`src/rtl/stream_merge_2to1.sv`:
```
// Two-input round-robin stream merger with a single registered output beat,
// source tagging and per-channel accept counters.
module stream_merge_2to1 #(
  parameter int unsigned WIDTH = 8,
  parameter int unsigned CNT_W = 16
) (
  input  logic             clk,
  input  logic             rst_n,
  input  logic             in0_valid,
  input  logic [WIDTH-1:0] in0_data,
  output logic             in0_ready,
  input  logic             in1_valid,
  input  logic [WIDTH-1:0] in1_data,
  output logic             in1_ready,
  output logic             out_valid,
  output logic [WIDTH-1:0] out_data,
  output logic             out_src,
  input  logic             out_ready,
  output logic [CNT_W-1:0] cnt0,
  output logic [CNT_W-1:0] cnt1
);

  logic             prio;
  logic             load_en;
  logic             acc0;
  logic             acc1;

  logic             out_valid_nxt;
  logic [WIDTH-1:0] out_data_nxt;
  logic             out_src_nxt;
  logic             prio_nxt;
  logic [CNT_W-1:0] cnt0_nxt;
  logic [CNT_W-1:0] cnt1_nxt;

  // Output register can load when empty or being drained this cycle
  assign load_en   = !out_valid || out_ready;
  assign in0_ready = load_en && (!prio || !in1_valid);
  assign in1_ready = load_en && (prio || !in0_valid);
  assign acc0      = in0_valid && in0_ready;
  assign acc1      = in1_valid && in1_ready;

  // Next-state: accept replaces the held beat, otherwise a drain empties it
  always_comb begin
    out_valid_nxt = out_valid;
    out_data_nxt  = out_data;
    out_src_nxt   = out_src;
    prio_nxt      = prio;
    cnt0_nxt      = cnt0;
    cnt1_nxt      = cnt1;
    if (acc0) begin
      out_valid_nxt = 1'b1;
      out_data_nxt  = in0_data;
      out_src_nxt   = 1'b0;
      prio_nxt      = 1'b1;
      cnt0_nxt      = cnt0 + CNT_W'(1);
    end else if (acc1) begin
      out_valid_nxt = 1'b1;
      out_data_nxt  = in1_data;
      out_src_nxt   = 1'b1;
      prio_nxt      = 1'b0;
      cnt1_nxt      = cnt1 + CNT_W'(1);
    end else if (out_ready) begin
      out_valid_nxt = 1'b0;
    end
  end

  always_ff @(posedge clk) begin
    if (!rst_n) begin
      out_valid <= 1'b0;
      out_data  <= '0;
      out_src   <= 1'b0;
      prio      <= 1'b0;
      cnt0      <= '0;
      cnt1      <= '0;
    end else begin
      out_valid <= out_valid_nxt;
      out_data  <= out_data_nxt;
      out_src   <= out_src_nxt;
      prio      <= prio_nxt;
      cnt0      <= cnt0_nxt;
      cnt1      <= cnt1_nxt;
    end
  end

endmodule

```
`config.mk`:
```
export PLATFORM = asap7
export DESIGN_NAME = stream_merge_2to1
export DESIGN_NICKNAME = d
export VERILOG_FILES = /design/src/rtl/stream_merge_2to1.sv
export SDC_FILE = /design/constraint.sdc
export NUM_CORES = 1
export LEC_CHECK = 0
export ABC_AREA = 1
export BUFFER_PORTS_ARGS = -buffer_cell BUFx2_ASAP7_75t_R
export CORE_UTILIZATION = 50
export CORNER = BC
export CTS_BUF_LIST = BUFx16f_ASAP7_75t_R
export DETAILED_ROUTE_END_ITERATION = 6
export PLACE_DENSITY = 0.74
export SETUP_SLACK_MARGIN = 20.0
export SYNTH_ARGS = -nofsm -noshare
export SYNTH_HDL_FRONTEND = slang
export SYNTH_SLANG_ARGS = --single-unit
```
`constraint.sdc`:
```
# times in ps, capacitances in fF
create_clock -name clk -period 220 [get_ports clk]
set_clock_uncertainty 10 [all_clocks]
set_input_delay 66 -clock clk [delete_from_list [all_inputs] [get_ports clk]]
set_output_delay 66 -clock clk [all_outputs]
set_load 3 [all_outputs]
```
==> metrics.txt <==
Max Cap Viol 0; Max Fclk 4990 MHz; H-tree Lvls 2; largest net degree at the start of global routing 28; Final Max Slew Viols 0; Post-Layout Cell Count ~480; Tmin final roughly 200 ps; post-route cell area about 49 sq um; GR Overflow Total 0; TNS Setup 0 ps; Final Hold Fails 0; placed instance area approximately 46 sq um; Seq cells post-synth 43; placed cells roughly 460; Cell Pwr Density 16000 mW/mm^2; Post-DRT Antenna Nets 0; static leakage around 0.029 uW; # port buffers 64; max_slew headroom about three quarters; sequential area share after synthesis a little under a third; CTS buffer count 5; Area Growth Syn to Fin 23.8%; # setup viols final 0; Placer Congestion 0.543; total track usage under 10%; fin crit share slightly above 90%; required time worst endpoint 144 ps; final core occ 63.9%; Worst Hold Class flip-flop to flip-flop; Worst setup EP type primary output; Worst-Margin Slew just over 80 ps; vias in the first global route ~2700; CORE AREA between 70 and 80 sq um; Worst-Skew Late Latency approximately 32 ps; CP Launch Type primary input; Die Ht 10.9 microns; Die Area 119 sq um; Inserted Diodes 0; Avg Inst Size Synth around 0.12 sq um; maximum VDD drop 5620 uV; syn nets between 300 and 400; # hold bufs at CTS 0; nets@finish between 400 and 500; post-detailed-route DRC marker count 0; synth warn 1; crit path max fanout 3; Arr. time, crit path around 120 ps; synthesized area around 40 sq um; DR WL M3 328 microns; TritonCTS clock tree done; clock slew seen by the registers of the worst setup and hold paths a little under 9 ps; DRT iter0 DRCs 47; Vias between 2000 and 3000; share of cells above drive strength 1 roughly a third; Synth cell types 30; Via density between 5 and 6; root buffer cell BUFx16f; status completed; Crit Path Category primary input to primary output; Synth Instances around 330; RSZ-0062 raised after global routing true; routed length on M2 279 microns; DP HPWL around 550 microns; First-pass DRT Iterations 2; width of the die 10.9 microns; overall power around 800 uW; clk sinks 43; drt wl/cell around 1.4 microns; # rows 32; M4 WL post-DR around 56 microns; final WL around 690 microns; Initial Util around 52%; CTS max path bufs 2; first-pass GRT wire length 1170 microns; Top-Level Pins between 60 and 70
==> where the power goes <==
part / switching, uW / internal (uW) / leakage [uW] / total (uW)
clock: 119 / 211 / 0.00171 / 330
sequential: 5.91 / 310 / 0.00712 / 316
combinational: 82.1 / 55.8 / 0.0204 / 138
==> cells in the mapped netlist <==
master / instances / area, sq um
NOR2x1: 50 / 4.37
INVx1: 62 / 2.71
INVx8: 1 / 0.146
NAND2x2: 2 / 0.292
AOI211x1: 1 / 0.175
NOR3x2: 2 / 0.583
INVx4: 1 / 0.0875
NOR2x2: 10 / 1.46
BUFx2: 5 / 0.365
BUFx3: 2 / 0.175
AND3x1: 8 / 0.700
AND4x1: 1 / 0.102
BUFx12f: 1 / 0.262
INVx2: 1 / 0.0583
AOI21x1: 11 / 1.28
AND3x2: 2 / 0.204
AOI221x1: 3 / 0.612
OR4x1: 8 / 0.816
NAND2x1: 49 / 4.29
OA21x2: 4 / 0.408
DFFHQNx1: 43 / 12.5
NOR3x1: 1 / 0.160
AND2x4: 4 / 0.583
BUFx6f: 1 / 0.146
AO21x1: 8 / 0.700
AND2x2: 11 / 0.962
NAND3x1: 14 / 2.25
OA211x2: 1 / 0.117
NAND3x2: 1 / 0.292
OAI21x1: 23 / 2.68
==> cell usage in the layout, fill, tap and decap left out, types with 8 or more instances in the layout <==
cell,instances
INVx1,63
DFFHQNx1,41
AO21x1,8
OAI21x1,23
NOR2x2,10
NAND2x1,49
BUFx3,20
AOI21x1,11
OR4x1,8
BUFx2,61
AND2x2,10
NOR2x1,50
AND3x1,8
NAND3x1,14
==> kinds of logic after synthesis <==
family          Yosys count  synth area share (%)
buf+inv                  74                  10.0
flops                    43                  31.7
compound gates           51                  15.1
simple gates            163                  43.2
==> critical path, cell delays in order <==
cell,delay (ps)
BUFx3,13
INVx4,7
NOR2x2,8
NOR2x1,12
BUFx3,17
==> path summary, 6_finish.rpt <==
check                                from           to  slack [ps]  cells past startpoint
worst max-delay path            in1_valid    in0_ready          20                      5
worst min-delay path              cnt0[3]      cnt0[3]          35                      1
worst max register to register  out_valid  out_data[2]          33                      8
worst min register to register    cnt0[3]      cnt0[3]          35                      1
==> layer usage <==
layer	vias to the layer above	GRT usage (%)	share of wire, %
M1	1185	-	-
M2	1421	15.9	41
M4	31	3.08	8.2
M5	0	2.12	3.4
M6	0	0	0
M7	-	0	0
M3	118	14.7	48
==> stage by stage <==
step / worst slack [ps] / hold slack [ps]
after floorplan: 21.3 / 31.5
after CTS: 12.9 / 35.3
after global placement: 5.27 / 34.2
final: 19.7 / 34.8
after detailed placement: 3.83 / 35.2
after global routing: 16.4 / 36.6
==> repair_timing <==
action	4_1_cts	5_1_grt
hold endpoints to repair	0	0
setup buffers	4	4
pin swaps	2	0
gates resized for setup	5	1
endpoints found under the setup margin	2	3
==> cell type report <==
type / instances / area, sq um
clock buffer: 5 / 1.60
clock inverter: 3 / 0.160
fill: 445 / 27.6
inverter: 65 / 3.00
multi-input combinational: 214 / 23.1
sequential: 43 / 12.6
tap: 64 / 1.87
timing repair buffer: 84 / 6.63
==> state kept, by name, indices dropped and copies added, names as in the netlist <==
signal and cells:
cnt0 16, cnt1 16, out_data 8, out_src 1, out_valid 1, prio 1
(Power assumes the default switching activity.)
